File: config.mk
export PLATFORM = ihp-sg13g2
export DESIGN_NAME = codec_biterr_acc
export DESIGN_NICKNAME = d
export VERILOG_FILES = /design/src/rtl/codec_biterr_acc.sv
export SDC_FILE = /design/constraint.sdc
export NUM_CORES = 1
export LEC_CHECK = 0
export ABC_AREA = 1
export ABC_CLOCK_PERIOD_IN_PS = 2600
export BUFFER_PORTS_ARGS = -buffer_cell sg13g2_buf_2
export CORE_MARGIN = 24
export CORE_UTILIZATION = 43
export CTS_CLUSTER_DIAMETER = 30
export DETAILED_ROUTE_END_ITERATION = 6
export HOLD_SLACK_MARGIN = 0.02
export PLACE_DENSITY_LB_ADDON = 0.12
export SLEW_MARGIN = 20
export SYNTH_ARGS = -nofsm -noshare
export SYNTH_HDL_FRONTEND = slang
export SYNTH_SLANG_ARGS = --single-unit
File: constraint.sdc
create_clock -name iclk -period 2.6 [get_ports iclk]
set_clock_uncertainty 0.05 [all_clocks]
set_input_delay 0.39 -clock iclk [delete_from_list [all_inputs] [get_ports iclk]]
set_output_delay 0.39 -clock iclk [all_outputs]
set_load 0.01 [all_outputs]
File: src/rtl/codec_biterr_acc.sv
// rtl/codec_biterr_acc.sv - 3-stage pipelined bit-error popcount with per-word or per-frame saturating totals
module codec_biterr_acc #(
    parameter int pDAT_W = 36,
    parameter int pERR_W = 16,
    parameter int pMODE  = 1
) (
    input  logic              iclk,
    input  logic              ireset,
    input  logic              iclkena,
    input  logic              ival,
    input  logic              isop,
    input  logic              ieop,
    input  logic [pDAT_W-1:0] ibiterr,
    output logic              oval,
    output logic              osop,
    output logic              oeop,
    output logic [pERR_W-1:0] oerr,
    output logic              osat,
    output logic              onosop
);

    localparam int WS = $clog2(pDAT_W + 1);
    localparam int NG = (pDAT_W + 5) / 6;
    localparam int PW = NG * 6;

    generate
        if (pDAT_W < 1 || pDAT_W > 256) begin : g_bad_dat_w
            $error("codec_biterr_acc: pDAT_W out of range 1..256");
        end
        if (pERR_W < WS) begin : g_bad_err_w
            $error("codec_biterr_acc: pERR_W narrower than clog2(pDAT_W+1)");
        end
    endgenerate

    // Stage 1: 6-bit group popcounts, last group zero-padded
    logic [PW-1:0] pad;
    logic [2:0]    grp_next [NG];
    logic [2:0]    s1_cnt   [NG];
    logic          s1_val, s1_sop, s1_eop;

    assign pad = PW'(ibiterr);

    always_comb begin
        for (int g = 0; g < NG; g++) begin
            grp_next[g] = '0;
            for (int b = 0; b < 6; b++) begin
                grp_next[g] = grp_next[g] + 3'(pad[g*6+b]);
            end
        end
    end

    always_ff @(posedge iclk) begin
        if (ireset) begin
            s1_val <= 1'b0;
            s1_sop <= 1'b0;
            s1_eop <= 1'b0;
            for (int g = 0; g < NG; g++) s1_cnt[g] <= '0;
        end else if (iclkena) begin
            s1_val <= ival;
            s1_sop <= ival & isop;
            s1_eop <= ival & ieop;
            for (int g = 0; g < NG; g++) s1_cnt[g] <= grp_next[g];
        end
    end

    // Stage 2: word sum
    logic [WS-1:0] word_next;
    logic [WS-1:0] s2_sum;
    logic          s2_val, s2_sop, s2_eop;

    always_comb begin
        word_next = '0;
        for (int g = 0; g < NG; g++) word_next = word_next + WS'(s1_cnt[g]);
    end

    always_ff @(posedge iclk) begin
        if (ireset) begin
            s2_val <= 1'b0;
            s2_sop <= 1'b0;
            s2_eop <= 1'b0;
            s2_sum <= '0;
        end else if (iclkena) begin
            s2_val <= s1_val;
            s2_sop <= s1_sop;
            s2_eop <= s1_eop;
            s2_sum <= word_next;
        end
    end

    // Stage 3
    generate
        if (pMODE == 0) begin : g_word
            always_ff @(posedge iclk) begin
                if (ireset) begin
                    oval   <= 1'b0;
                    osop   <= 1'b0;
                    oeop   <= 1'b0;
                    oerr   <= '0;
                    osat   <= 1'b0;
                    onosop <= 1'b0;
                end else if (iclkena) begin
                    oval   <= s2_val;
                    osop   <= s2_sop;
                    oeop   <= s2_eop;
                    oerr   <= pERR_W'(s2_sum);
                    osat   <= 1'b0;
                    onosop <= 1'b0;
                end
            end
        end else begin : g_frame
            logic [pERR_W-1:0] acc;
            logic              open, sat, nosop;
            logic [pERR_W-1:0] base;
            logic [pERR_W:0]   run_ext;
            logic [pERR_W-1:0] run;
            logic              ovf, sat_now, nosop_now;

            // A sop word always restarts from zero, discarding any open frame
            always_comb begin
                base      = s2_sop ? '0 : acc;
                run_ext   = {1'b0, base} + (pERR_W+1)'(s2_sum);
                ovf       = run_ext[pERR_W];
                run       = ovf ? '1 : run_ext[pERR_W-1:0];
                sat_now   = (s2_sop ? 1'b0 : sat) | ovf;
                nosop_now = s2_sop ? 1'b0 : (nosop | ~open);
            end

            always_ff @(posedge iclk) begin
                if (ireset) begin
                    acc    <= '0;
                    open   <= 1'b0;
                    sat    <= 1'b0;
                    nosop  <= 1'b0;
                    oval   <= 1'b0;
                    osop   <= 1'b0;
                    oeop   <= 1'b0;
                    oerr   <= '0;
                    osat   <= 1'b0;
                    onosop <= 1'b0;
                end else if (iclkena) begin
                    oval <= 1'b0;
                    if (s2_val) begin
                        if (s2_eop) begin
                            oval   <= 1'b1;
                            osop   <= 1'b1;
                            oeop   <= 1'b1;
                            oerr   <= run;
                            osat   <= sat_now;
                            onosop <= nosop_now;
                            acc    <= '0;
                            open   <= 1'b0;
                            sat    <= 1'b0;
                            nosop  <= 1'b0;
                        end else begin
                            acc   <= run;
                            open  <= open | s2_sop;
                            sat   <= sat_now;
                            nosop <= nosop_now;
                        end
                    end
                end
            end
        end
    endgenerate

endmodule

After elaboration in Yosys (flattened, before gate mapping) --
Memories as Yosys holds them, arrays and structs flattened. Cells that the tools add are included.
Operators by class: $add $sub $neg 36, mux-type cells 21, bitwise gates (word level) 12, reductions and logical operators 2
Operators with widths (number):
- 3-bit by 1-bit adder with 3-bit output | 18
- 16-bit two-way mux | 3
- 2-bit by 1-bit adder with 3-bit output | 6
- 3-bit two-way mux | 6
- 16-bit by 6-bit adder with 17-bit output | 1
- 1-bit by 1-bit adder with 2-bit output | 6
- 6-bit by 3-bit adder with 6-bit output | 2
- 1-bit two-way mux | 12
- 1-bit OR | 9
- 5-bit by 3-bit adder with 6-bit output | 1
- 4-bit by 3-bit adder with 5-bit output | 1
- 3-bit by 3-bit adder with 4-bit output | 1
- 3-bit AND reduction | 1
- 1-bit bitwise AND | 2
- 2-bit AND reduction | 1
- 1-bit NOT | 1
Storage, ports and cells: register bits after elaboration 51, memory bits (writable) 18, bits of input ports 42, output and inout port bits 21, word-level logic and storage cells 88, memories kept 1
Memories:
- s1_cnt | depth 6, width 3, rd ports 6, clocked after Yosys merged registers in 0, wr ports 6, RTL line 38 | logic [2:0] s1_cnt [NG];

Logic depth before layout (Yosys ltp) --
Gate-level depths: netlist (run 1).
depth in word-level cells 6, gate-level depth with buffers 20, mapped depth without buffers 17

Worst setup path before layout (run 1) --
OpenSTA, ideal clock, no wires.
path kind register to register, start reg s2_sop, end reg g_frame.acc[12], arrival 1880 ps, setup slack 544 ps, cell stages (with the launch flop) 21, path buffers 3, clock period less this slack 2056 ps, path through dfrbpq_1 > buf_16 > inv_16 > nand3_1 > o21ai_1 > nand2_2 > nand2_2 > nand2_2 > nand2_2 > nand2_2 > nand3_1 > nand3_1 > nor3_2 > nand3_1 > nor3_2 > nand3_1 > buf_4 > buf_16 > nand2_2 > nand2_2 > a21oi_2
On the way: word-level cells in the longest chain between the ends 4
RTL lines:
- from (decl) | RTL line 69 | logic s2_val, s2_sop, s2_eop;
- from (signal assigned) | RTL line 84 | s2_sop <= s1_sop;
- 16-bit two-way mux | RTL line 120 | base = s2_sop ? '0 : acc;
- 16-bit by 6-bit adder with 17-bit output | RTL line 121 | run_ext = {1'b0, base} + (pERR_W+1)'(s2_sum);
- 16-bit two-way mux | RTL line 123 | run = ovf ? '1 : run_ext[pERR_W-1:0];
- 16-bit two-way mux | RTL line 143 | if (s2_eop) begin
- to (signal assigned) | RTL line 155 | acc <= run;
- to (decl) | RTL line 111 | logic [pERR_W-1:0] acc;
Every way passes these cells. A chain may end at the register's enable or synchronous reset.

Worst setup path after layout (run 1) --
start reg s2_sop, end reg g_frame.acc[4]
The elaborated chain is that of the path after synthesis.

==> run summary, run 1 <==
The final critical-path required period is 2330 ps. In this run, synthesis produced a sequential element count of 69. The final antenna diode count came out at 0.

The number of placement rows came out at 35. The total CTS buffers came out at 17. The placed wire-length estimate is 11.4 mm. The share of total power in sequential cells is 57.2%.

The total of cells resized after clock tree synthesis came out at 0. Fill cells in the final layout number 1073. The last weighted congestion value of the routability-driven placer is 0.500.

The share of power burned in combinational logic came out at 13.4%. The clock reaches the later pin of the worst-skew pair after 340 ps. The number of hold buffers added after CTS came out at 0. The iteration count of the initial detailed-routing pass is 4. The worst register-to-register path has a depth of 18.

The launch instance of the worst register-to-register path is s2_sop$_SDFFE_PP0P_. The startpoint identified for the worst hold timing path is ieop. The switching power of the nets is 533 µW. The share of cell area taken by muxes after synthesis is 0%. Setup violations remaining at the end of the flow were counted as 0. The max-capacitance violation count is 0.

The post-route setup TNS came out at 0 ps. Buffers added to address setup during post-CTS repair amount to 0. The area inside the core boundary came out at 0.0178 mm². Global routing consumed, over all layers together, 5.95% of the routing resources. The post-route cell area came out at 0.00931 mm². The sequential area share after synthesis came out at 43.0%. The TritonCTS clock tree is done. In this run the number of H-tree levels came out at 4. The die is 183 µm wide. The DRC violation total after the first TritonRoute iteration is 146. The post-route antenna net violation count came out at 0. The sum of overflow across all layers after global routing is 0.

Of the available clock period, the critical path in the final layout requires 89.5%. The peak fanout along the critical path is 7. By area, the combinational part of the netlist is dominated by simple AND/OR/NAND/NOR gates. The worst-case headroom to the max-slew limit came out at 86.2%. In this run the tool buffered the top-level ports with 62 buffer cells.

The post-detailed-route via-to-cell ratio came out at 4.98. In the synthesized netlist, the number of instances is 575. The Metal3 layer wire length in the routed design is 5.46 mm. Setup repair after global routing left no endpoint under its margin. The area fraction in and, or, nand and nor cells after synthesis came out at 26.2%. The synthesized-area fraction occupied by ao, oa, aoi and oai cells is 14.7%. The net count of the finished layout is 771. The I/O pin count came out at 63. The worst hold margin is 204 ps. Clock-pin slew was measured on the worst setup and hold paths at 30 ps. Sorting the synthesized cells by area gives the leading types as sg13g2_dfrbpq_1 43%, sg13g2_nand2_1 11%, sg13g2_o21ai_1 8.1%. Summing all flip-flop and latch instances after layout gives 0.00338 mm². The fraction of power consumed by the clock network is 29.5%. The run finished, with violations left.

The die covers 0.0336 mm². Data on the critical path is required at its endpoint by 2750 ps. The number of antenna violations at the first check in global routing is 0. After detailed routing, the wire length on Metal2 is 8.25 mm.

Of the cells placed in the final design, the portion with a size suffix greater than 1 is 15.9%. The post-route worst setup slack is 272 ps. The die span in y is 183 µm.

The highest ir drop seen on vdd came out at 5.68 mV. The path type of the worst min-delay path is primary input to flop. The wire length of the first global-routing pass is 23.1 mm. The starting density of the core came out at 44.1%. The fmax came out at 430 MHz. The endpoint of the most critical register-to-register path is g_frame.acc[4]$_SDFFE_PP0P_.

The number of global-route vias before repair came out at 3860. For this run, the number of Yosys warnings is 1. In this run switching power makes up 20.0% of total power.

The hold violation total from the final report came out at 0. The terminating pin of the worst hold path is s1_eop$_SDFFE_PP0P_. The longest clock path from root to sink contains 2 buffers.

The leakage power total came out at 0.570 µW. The residual DRC count is 0. Cell internal power was estimated by the tool at 2130 µW. The ratio of total power to cell area is 287 mW/mm². Among all cell types in the netlist, the one instantiated most often is sg13g2_nand2_1.

The count of different cell masters after synthesis came out at 24. The total number of clock tree sinks came out at 69. Data on the critical path arrives at its endpoint at 2480 ps. The checks that failed: fanout limit. The length of routed Metal4 wiring is 257 µm. The area growth from synthesis to final layout came out at 18.3%.

The maximum number of pins on one net before global-route repair came out at 17. The multi-input combinational cell area came out at 0.00377 mm². The XOR/XNOR share of the synthesized area came out at 7.01%.

The register-to-register setup slack came out at 270 ps. Cells fill 52.2% of the core in the end. Averaged over all synthesized cells, the footprint is 13.7 µm². Counting instances, the worst hold path has a depth of 3. The slew at the pin closest to its max-slew limit is 346 ps.

The worst setup path is launched from a flop. After detailed routing, no signal wire sits above Metal4. Summing over every cut layer, the via total after detailed routing is 3676.

The total length of routed wires is 14.0 mm. The final max-slew violation count came out at 0. The number of well taps is 0. The number of max-fanout violations in the final report is 1. The largest area contributor in the synthesized netlist is sg13g2_dfrbpq_1. The post-place setup slack is 61.8 ps. The per-cell routed wire length came out at 18.9 µm. The total placed instance area came out at 0.00883 mm².

Among all flip-flop cells after synthesis, the most frequent one is sg13g2_dfrbpq_1. The worst setup path is captured at a flop. The root buffer cell chosen for the clock tree is sg13g2_buf_4.

The post-synthesis cell area came out at 0.00786 mm². The critical path is of the flop to flop type. The commonest cells after synthesis are 114 x sg13g2_nand2_1, 77 x sg13g2_inv_1, 70 x sg13g2_o21ai_1.

The area share of the largest cell type after synthesis is 43.0%.
## cell type report
class | instances | share of cell area (%)
Clock buffer | 17 | 4.21
Sequential cell | 69 | 36.3
Clock inverter | 11 | 0.643
Inverter | 78 | 4.87
Multi-Input combinational cell | 406 | 40.5
Timing Repair Buffer | 88 | 8.07
Tie cell | 69 | 5.38
## cells in the final DEF, fill, tap and decap left out
cell type	synthesis	final
sg13g2_nand2_1	114	114
sg13g2_inv_1	77	88
sg13g2_o21ai_1	70	70
sg13g2_dfrbpq_1	69	69
sg13g2_tiehi	1	69
sg13g2_buf_2	2	62
sg13g2_a21oi_1	35	35
sg13g2_nand3_1	31	31
sg13g2_xnor2_1	29	29
sg13g2_buf_1	14	26
sg13g2_nor2b_1	25	25
sg13g2_nand2_2	25	25
sg13g2_nor2_1	25	25
sg13g2_nand2b_1	18	18
sg13g2_buf_8	0	16
sg13g2_a21oi_2	10	10
sg13g2_xor2_1	9	9
sg13g2_or2_1	6	6
sg13g2_a21o_1	4	4
sg13g2_nor3_1	2	2
sg13g2_nor3_2	2	2
sg13g2_inv_16	1	1
sg13g2_a22oi_1	1	1
sg13g2_buf_4	3	1
## worst max-delay path, cell delays in order (launching register included)
cell and delay, ps:
sg13g2_dfrbpq_1 270, sg13g2_inv_16 50, sg13g2_nand3_1 130, sg13g2_o21ai_1 190, sg13g2_nand2_2 70, sg13g2_nand2_2 50
sg13g2_nand2_2 50, sg13g2_nand2_2 50, sg13g2_nand2_2 50, sg13g2_nand3_1 50, sg13g2_nand3_1 160, sg13g2_nor3_2 130
sg13g2_nand3_1 170, sg13g2_nor3_2 130, sg13g2_nand3_1 170, sg13g2_buf_1 200, sg13g2_nand2_1 70, sg13g2_nand2_1 50
sg13g2_a21oi_1 80
## how the worst max path moves through the flow
stage | cells past startpoint | start | to | slack (ps)
final | 18 | s2_sop$_SDFFE_PP0P_ | g_frame.acc[4]$_SDFFE_PP0P_ | 270
after global routing | 18 | s2_sop$_SDFFE_PP0P_ | g_frame.acc[6]$_SDFFE_PP0P_ | 50
after CTS | 18 | s2_sop$_SDFFE_PP0P_ | g_frame.acc[4]$_SDFFE_PP0P_ | 40
after detailed placement | 18 | s2_sop$_SDFFE_PP0P_ | g_frame.acc[4]$_SDFFE_PP0P_ | 60
after global placement | 18 | s2_sop$_SDFFE_PP0P_ | g_frame.acc[4]$_SDFFE_PP0P_ | 170
after floorplan | 20 | s2_sop$_SDFFE_PP0P_ | g_frame.acc[12]$_SDFFE_PP0P_ | 540
## cell families (layout without fill, tap and decap cells)
family | count (synthesis) | count (layout)
compound gates | 120 | 120
xor+xnor | 38 | 38
other cells | 1 | 69
simple gates | 248 | 248
flops | 69 | 69
buf+inv | 99 | 194
## power by group through the flow
stage                     registers [µW]  clock network (µW)  logic, µW
after global routing                1530                 861        403
after floorplan                     1530                   0        288
after detailed placement            1540                   0        355
after global placement              1540                   0        346
final                               1520                 786        356
after CTS                           1520                 809        356
## layer usage
metal	track usage, %	vias to the layer above
Metal1	-	2115
Metal2	15.9	1522
Metal3	8.57	39
Metal4	0.214	0
Metal5	0	-
## stage by stage
stage	cells	total power, µW
final	738	2670
after global routing	738	2790
after CTS	734	2690
after detailed placement	706	1890
after global placement	706	1880
after floorplan	643	1820
## sequential cells by signal (all words and copies together), names as in the netlist
register and cells:
s2_sop 1, s1_val 1, s1_sop 1, g_frame.acc 16
onosop 1, g_frame.open 1, s2_val 1, s2_eop 1
oerr 16, oval 1, oeop 1, s2_sum 6
g_frame.sat 1, osat 1, g_frame.nosop 1, s1_cnt 18
s1_eop 1
(Power assumes the default switching activity.)
==> run 2: changes to the inputs <==
--- a/config.mk
+++ b/config.mk
@@ -12,6 +12,7 @@
 export CORE_UTILIZATION = 43
 export CTS_CLUSTER_DIAMETER = 30
 export DETAILED_ROUTE_END_ITERATION = 6
+export GPL_TIMING_DRIVEN = 0
 export HOLD_SLACK_MARGIN = 0.02
 export PLACE_DENSITY_LB_ADDON = 0.12
 export SLEW_MARGIN = 20
==> constraint.sdc (replaced) <==
create_clock -name iclk -period 2.6 [get_ports iclk]
set_clock_uncertainty 0.05 [all_clocks]
set_input_delay 0.26 -clock iclk [delete_from_list [all_inputs] [get_ports iclk]]
set_output_delay 0.26 -clock iclk [all_outputs]
set_load 0.01 [all_outputs]
==> run 2 against run 1 <==
Effect of this change:
- highest routed layer is now Metal5
- the run still ends with fanout limit unresolved
- combinational power increased by 4%
- critical path type unchanged
- clock power is 0.8% lower
- wire length up 7.6%
- sequential share of layout area shrank 1.6 points
==> run summary, run 2 (same netlist as run 1, synthesis figures left out) <==
The post-route worst setup slack is 143 ps. The slowest stage of the critical path belongs to the cell sg13g2_dfrbpq_2. After detailed routing, the total wire length is 15.0 mm. The initialized floorplan defines 35 standard-cell rows. The iteration count of the initial detailed-routing pass is 5. The clock passes through at most 2 buffers.

Traced cell by cell, the critical path runs through buf_16 > buf_8 > inv_16 > buf_4 > nand3_1 > o21ai_1 > buf_1 > nand2_2 > nand2_2 > nand2_2 > nand2_2 > nand2_2 > nand3_1 > nand3_1 > nor3_2 > nand3_1 > nor3_2 > nand3_1 > buf_4 > buf_16 > buf_8 > nand2_2 > nand2_2 > a21oi_2. In this run the critical register-to-register path is launched from s2_sop$_SDFFE_PP0P_. Clock tree synthesis found a total of 69 sinks. The post-route cell area came out at 0.00975 mm². The final antenna diode count came out at 0. The required time of the worst setup path came out at 2750 ps.

The overall routing resource usage is 6.37%. For this block, the initial DRC count from the detailed router was 132. The number of H-tree levels is 4. STA classifies the critical path startpoint as a flop. The die area is 0.0336 mm². The post-layout instance count excluding filler cells is 777. The end of the critical path is g_frame.acc[1]$_SDFFE_PP0P_. The critical path arrival is 2610 ps. The number of hold buffers added after CTS came out at 0. The fraction of final layout cells sized beyond drive strength 1 is 17.0%. After detailed routing, the number of remaining DRC violations is 0. The Metal4 global-route usage is 0.227%. The Metal2 track demand over resource in global routing is 16.9%. The max-capacitance violation count is 0.

The min-delay analysis places its worst path in the category primary input to flop. The I/O pin count is 63. The final max-slew violation count is 0. The sum of overflow across all layers after global routing is 0. The post-route antenna net violation count is 0.

In this run the standard cell core region covers 0.0178 mm². Port buffering added 62 buffers. The final reports fail on fanout limit. By startpoint and endpoint, the worst setup path is classified as flop to flop. The largest registers in the layout are s1_cnt (18), g_frame.acc (16), oerr (16). The latest clock arrival within the worst-skew pair came out at 330 ps.

The area growth from synthesis to final layout is 24.0%. The launch point of the worst path is s2_sop$_SDFFE_PP0P_. Across the VDD grid, the largest voltage drop is 5.17 mV. Detailed placement finished with a half-perimeter wire length of 12.0 mm. The slew at the pin closest to its max-slew limit is 246 ps.

The worst stage delay on the critical path came out at 200 ps. For this run, the post-layout net count is 810. The die span in y is 183 µm. The number of antenna violations at the first check in global routing is 0.

The number of well taps came out at 0. The tree is rooted in a sg13g2_buf_4. The path length in cells of the critical path came out at 24. The number of cells on the worst reg-to-reg path is 24. The hold violation total from the final report is 0. The endpoint of the most critical register-to-register path is g_frame.acc[1]$_SDFFE_PP0P_. In this design, the largest share of critical-path delay is due to simple AND/OR/NAND/NOR gates. The top register by number of flip-flops is s1_cnt. The worst setup path is captured at a flop. The last weighted congestion value of the routability-driven placer is 0.499.

The die width came out at 183 µm. The fmax came out at 407 MHz. Fill cells in the final layout number 1052. Clock-pin slew was measured on the worst setup and hold paths at 30 ps. The post-detailed-route via-to-cell ratio came out at 5.09. The maximum number of pins on one net before global-route repair came out at 17. Overall power consumption after layout is estimated at 2670 µW. The cell repeated most along the worst path is sg13g2_nand2_2.

The final worst-path cycle share came out at 94.5%. The post-place setup slack is -603 ps. The per-cell routed wire length is 19.3 µm. The wire length of the first global-routing pass is 24.7 mm. For this configuration, the core starts out at a cell density of 44.1%. Leaving out fill and tap cells, the most frequent cells in the layout are 114 x sg13g2_nand2_1, 88 x sg13g2_inv_1, 70 x sg13g2_o21ai_1. The number of global-route vias before repair is 3995.

The number of vias after detailed routing came out at 3952. The peak fanout along the critical path is 8. The run finished, with violations left.

The flip-flop count of the largest register after layout came out at 18. The Metal3 layer usage reported by global route came out at 9.27%. The number of placed instances with taps included came out at 724. The final critical-path required period came out at 2460 ps. The total placed instance area came out at 0.00906 mm².

The worst-case headroom to the max-slew limit is 90.2%. The final setup violation count came out at 0. The ratio of total power to cell area came out at 274 mW/mm². The number of max-fanout violations in the final report was 1. The total CTS buffers is 17. The number of buffers and inverters on the critical path is 8. The register-to-register setup slack is 140 ps. TritonCTS built the clock tree. In this run the most used layer during global routing was Metal2. For this design the static power due to leakage is 0.550 µW. Leaving out fill and tap cells, the most frequent cell in the layout is sg13g2_nand2_1.
## run 2: timing repair
item                       CTS  global route
setup buffers               26             4
setup endpoints to repair   34            18
resized for setup            8             6
pin swaps                    4             6
## run 2: area by class of cell
| type | count | area [µm²] | share of cell area (%) |
|---|---|---|---|
| tie cells | 69 | 501 | 5.14 |
| plain buffers | 21 | 256 | 2.62 |
| flip-flops and latches | 69 | 3380 | 34.7 |
| clock inverters | 11 | 59.9 | 0.614 |
| multi-input cells | 406 | 3780 | 38.7 |
| clock buffers | 17 | 392 | 4.02 |
| inverters | 78 | 454 | 4.65 |
| repair buffers | 106 | 929 | 9.53 |
## run 2: where the power goes
part / total [µW] / internal, µW / switching, µW
clock: 780 / 476 / 303
sequential: 1520 / 1500 / 22.1
combinational: 370 / 160 / 210
## run 2: worst min path at each step
stage / slack, ps / from / depth (start not counted) / end
after CTS: 60 / ieop / 3 / s1_eop$_SDFFE_PP0P_
after global routing: 50 / ieop / 3 / s1_eop$_SDFFE_PP0P_
after detailed placement: 230 / g_frame.open$_SDFFE_PP0P_ / 2 / g_frame.open$_SDFFE_PP0P_
final: 80 / ieop / 3 / s1_eop$_SDFFE_PP0P_
after floorplan: 220 / g_frame.open$_SDFFE_PP0P_ / 2 / g_frame.open$_SDFFE_PP0P_
after global placement: 230 / g_frame.open$_SDFFE_PP0P_ / 2 / g_frame.open$_SDFFE_PP0P_
## run 2: worst register-to-register path: stages (launching register included)
cell             delay (ps)
sg13g2_dfrbpq_2         200
sg13g2_buf_16            80
sg13g2_buf_8             90
sg13g2_inv_16            30
sg13g2_buf_4            100
sg13g2_nand3_1          100
sg13g2_o21ai_1          170
sg13g2_buf_1            120
sg13g2_nand2_2           50
sg13g2_nand2_2           50
sg13g2_nand2_2           50
sg13g2_nand2_2           50
sg13g2_nand2_2           60
sg13g2_nand3_1           60
sg13g2_nand3_1          140
sg13g2_nor3_2           130
sg13g2_nand3_1          140
sg13g2_nor3_2           120
sg13g2_nand3_1          110
sg13g2_buf_4            110
sg13g2_buf_16            80
sg13g2_buf_8             90
sg13g2_nand2_2           50
sg13g2_nand2_2           50
sg13g2_a21oi_2           70
## run 2: through the flow
stage	TNS (ps)	util, %	hold WS (ps)
floorplan	0	-	218
global placement	0	50.0	232
detailed placement	-13900	50.8	232
CTS	0	54.5	60.1
global route	-48.1	54.6	54.6
finish	0	54.6	76.4
## run 2: per-layer routing
layer	share of wire (%)	up-vias	wire length (µm)
Metal1	-	2186	-
Metal2	58	1691	8770
Metal3	39	71	5780
Metal4	2.9	4	440
Metal5	0.22	-	33
==> run 3: changes to the inputs <==
--- a/config.mk
+++ b/config.mk
@@ -8,7 +8,6 @@
 export ABC_AREA = 1
 export ABC_CLOCK_PERIOD_IN_PS = 2600
 export BUFFER_PORTS_ARGS = -buffer_cell sg13g2_buf_2
-export CORE_MARGIN = 24
 export CORE_UTILIZATION = 43
 export CTS_CLUSTER_DIAMETER = 30
 export DETAILED_ROUTE_END_ITERATION = 6
==> run 3 against run 2 <==
Effect of this change:
- the run still ends with fanout limit unresolved
- sequential cell count is the same
- largest cell class unchanged
- clock power is essentially flat
- first-iteration DRC count grew 16%
- critical path depth shrank 1
- critical endpoint unchanged
- wire length shrank 6.7%
- setup slack gained 100 ps
- clock-buffer cell count is the same
- register-to-register slack gained 100 ps
- utilization shrank 0.84 points
- total power is essentially flat
- via count shrank 4.3%
- combinational power is essentially flat
- largest power group unchanged
==> run summary, run 3 (same netlist as run 1, synthesis figures left out) <==
The fraction of power consumed by the clock network came out at 29.2%. The iteration count of the initial detailed-routing pass came out at 4. The residual DRC count came out at 0. The post-route worst setup slack is 243 ps. The worst pin sits at a relative slew slack of 90.7%. The switching power of the nets came out at 536 µW.

Relative to the synthesized area, the layout overhead comes to 22.1%. The number of antenna violations at the first check in global routing was 0. With fillers left out, the area of the finished cells amounts to 0.00960 mm². The first global-routing pass estimated 22.7 mm of wire. The port buffer count is 62. The post-route antenna net violation count came out at 0.

The layout has 1101 filler cells. The cell at the root of the clock tree is sg13g2_buf_4. The die width came out at 170 µm. The I/O pin count is 63. Buffers inserted during clock tree synthesis total 17. The endpoint of the most critical register-to-register path is g_frame.acc[1]$_SDFFE_PP0P_. The routed design could run at a clock period as short as 2360 ps.

The per-cell routed wire length came out at 18.5 µm. The initial utilization of the core area, before any placement, comes to 44.1%. The number of H-tree levels came out at 4. The library cell used most frequently in the layout, excluding fill and tap cells, is sg13g2_nand2_1. The last weighted congestion value of the routability-driven placer is 0.489. The final max-slew violation count came out at 0.

The die span in y is 170 µm. The final worst-path cycle share came out at 90.6%. Dividing total power by cell area gives a power density of 279 mW/mm².

The worst hold path stage count is 3. The repair_antennas step left the layout with diodes totalling 0. More flip-flops sit in one register than any other, and that register is s1_cnt. The startpoint identified for the worst register-to-register timing path is s2_sop$_SDFFE_PP0P_. Hold repair after CTS inserted 0 buffers.

The checks that failed: fanout limit. The internal portion of the total power is 2140 µW. The required time of the worst setup path came out at 2750 ps.

The slew at the pin closest to its max-slew limit came out at 232 ps. The flip-flop count of the largest register after layout is 18. The maximum clock path buffer count is 2. The total length of routed wires is 14.0 mm. In this run switching power makes up 20.0% of total power. After floorplanning, the core was sized to cover 0.0178 mm². The total number of clock tree sinks came out at 69. The path class of the tightest hold or removal check is primary input to flop. The number of well taps is 0.

The die covers 0.0290 mm². The share of total power in sequential cells is 57.0%. The maximum number of pins on one net before global-route repair came out at 17. Summing all placed instances gives a cell area of 0.00906 mm². Timing analysis after detailed placement gives a worst setup slack of -558 ps. The post-detailed-route via-to-cell ratio came out at 4.99. Setup repair after global routing left no endpoint under its margin. The post-route setup TNS is 0 ps. The worst-case IR drop observed on VDD is 6.32 mV. In this run the most critical hold path is launched from ieop. The flow ran to the end, but the final reports show violations.

The overall routing resource usage is 6.81%. Derived from the worst setup path, the maximum achievable clock frequency is 424 MHz. Summed over all nets, the half-perimeter wirelength after detailed placement is 11.2 mm. The setup check on the worst reg-to-reg path leaves a slack of 240 ps. The hold violation total from the final report is 0. The max-capacitance violation count is 0. The largest registers in the layout are s1_cnt (18), g_frame.acc (16), oerr (16). STA classifies the critical path endpoint as a flop. The worst setup path is of the flop to flop kind. The number of cells on the worst reg-to-reg path came out at 23. The final setup violation count is 0. Leaving out fill and tap cells, the most frequent cells in the layout are 114 x sg13g2_nand2_1, 88 x sg13g2_inv_1, 70 x sg13g2_o21ai_1. The number of max-fanout violations in the final report is 1. Cells with a size suffix above 1 make up 17.0% of the layout.

The share of power burned in combinational logic is 13.8%. The latest clock arrival within the worst-skew pair came out at 330 ps. The number of vias after detailed routing is 3784. At the worst endpoint, the arrival time is 2510 ps. The sum of overflow across all layers after global routing came out at 0.

The TritonCTS clock tree is done. The kind of launch point of the worst setup path is a flop. The worst hold path terminates at s1_eop$_SDFFE_PP0P_. At the end of the flow, the number of nets in the layout was 792. The clock edge transition at the registers on the reported setup and hold paths came out at 30 ps. The number of global-route vias before repair is 3798. In this run the static leakage power is 0.550 µW.

The initialized floorplan defines 35 standard-cell rows. Along the worst path, the maximum fanout reaches 8. After the first detailed-routing iteration, the DRC count stood at 153.
[run 3: changes by cell type in the layout (fill, tap and decap cells not counted)]
cell             previous run  this run
sg13g2_buf_1               53        35
sg13g2_a21oi_1             34        35
sg13g2_a21oi_2             11        10
sg13g2_buf_4                6         7
sg13g2_buf_8               18        17
sg13g2_dfrbpq_1            68        69
sg13g2_dfrbpq_2             1         0
sg13g2_nor2b_1             24        25
sg13g2_nor2b_2              1         0
[run 3: metal layers]
| layer | vias to the layer above | track usage, % | wire (µm) |
|---|---|---|---|
| Metal4 | 0 | 0 | 475 |
| Metal2 | 1561 | 18.9 | 8340 |
| Metal3 | 70 | 9.40 | 5210 |
| Metal5 | - | 0 | 0 |
| Metal1 | 2153 | - | - |
[run 3: how the worst max path moves through the flow]
stage | slack (ps) | endpoint | from | cells after the start
after floorplan | 540 | g_frame.acc[12]$_SDFFE_PP0P_ | s2_sop$_SDFFE_PP0P_ | 20
after global placement | 260 | g_frame.acc[1]$_SDFFE_PP0P_ | s2_sop$_SDFFE_PP0P_ | 20
after detailed placement | -560 | oerr[1]$_SDFFE_PP0P_ | s2_sop$_SDFFE_PP0P_ | 21
after CTS | 20 | g_frame.acc[1]$_SDFFE_PP0P_ | s2_sop$_SDFFE_PP0P_ | 23
after global routing | 20 | oerr[1]$_SDFFE_PP0P_ | s2_sop$_SDFFE_PP0P_ | 23
final | 240 | g_frame.acc[1]$_SDFFE_PP0P_ | s2_sop$_SDFFE_PP0P_ | 23
[run 3: worst max-delay path, stage by stage, from the launching register on]
cell and delay (ps):
sg13g2_dfrbpq_1 200, sg13g2_buf_16 90, sg13g2_buf_8 90, sg13g2_inv_16 30, sg13g2_buf_4 100, sg13g2_nand3_1 100
sg13g2_o21ai_1 160, sg13g2_nand2_2 70, sg13g2_nand2_2 50, sg13g2_nand2_2 50, sg13g2_nand2_2 50, sg13g2_nand2_2 60
sg13g2_nand3_1 60, sg13g2_nand3_1 120, sg13g2_nor3_2 130, sg13g2_nand3_1 130, sg13g2_nor3_2 110, sg13g2_nand3_1 110
sg13g2_buf_4 120, sg13g2_buf_16 80, sg13g2_buf_4 110, sg13g2_nand2_2 50, sg13g2_nand2_2 50, sg13g2_a21oi_2 70
[run 3: repair_timing]
item                       4_1_cts  5_1_grt
setup buffers                    5        2
gates resized for setup          6        4
pin swaps                        4        6
cloned                           0        0
setup endpoints to repair       34       27
[run 3: power by group through the flow]
stage               clock, µW  combinational [µW]  sequential, µW
global route              844                 413            1530
floorplan                   0                 288            1530
CTS                       800                 367            1520
global placement            0                 347            1540
finish                    781                 369            1520
detailed placement          0                 365            1540
[run 3: layout make-up]
cell class / count / area (µm²) / area share, %
Multi-Input combinational cell: 406 / 3770 / 39.3
Sequential cell: 69 / 3380 / 35.2
Timing Repair Buffer: 88 / 789 / 8.22
Tie cell: 69 / 501 / 5.22
Inverter: 78 / 454 / 4.73
Clock buffer: 17 / 392 / 4.08
Buffer: 21 / 256 / 2.66
Clock inverter: 11 / 59.9 / 0.624
[run 3: per-stage QoR]
| step | hold WS [ps] | total power, µW | utilization (%) | cells |
|---|---|---|---|---|
| 2_1_floorplan | 218 | 1820 | - | 643 |
| 3_3_place_gp | 231 | 1880 | 50.0 | 705 |
| 3_5_place_dp | 236 | 1900 | 50.8 | 724 |
| 4_1_cts | 54.4 | 2690 | 53.6 | 757 |
| 5_1_grt | 44.7 | 2790 | 53.8 | 759 |
| 6_report | 76.5 | 2670 | 53.8 | 759 |
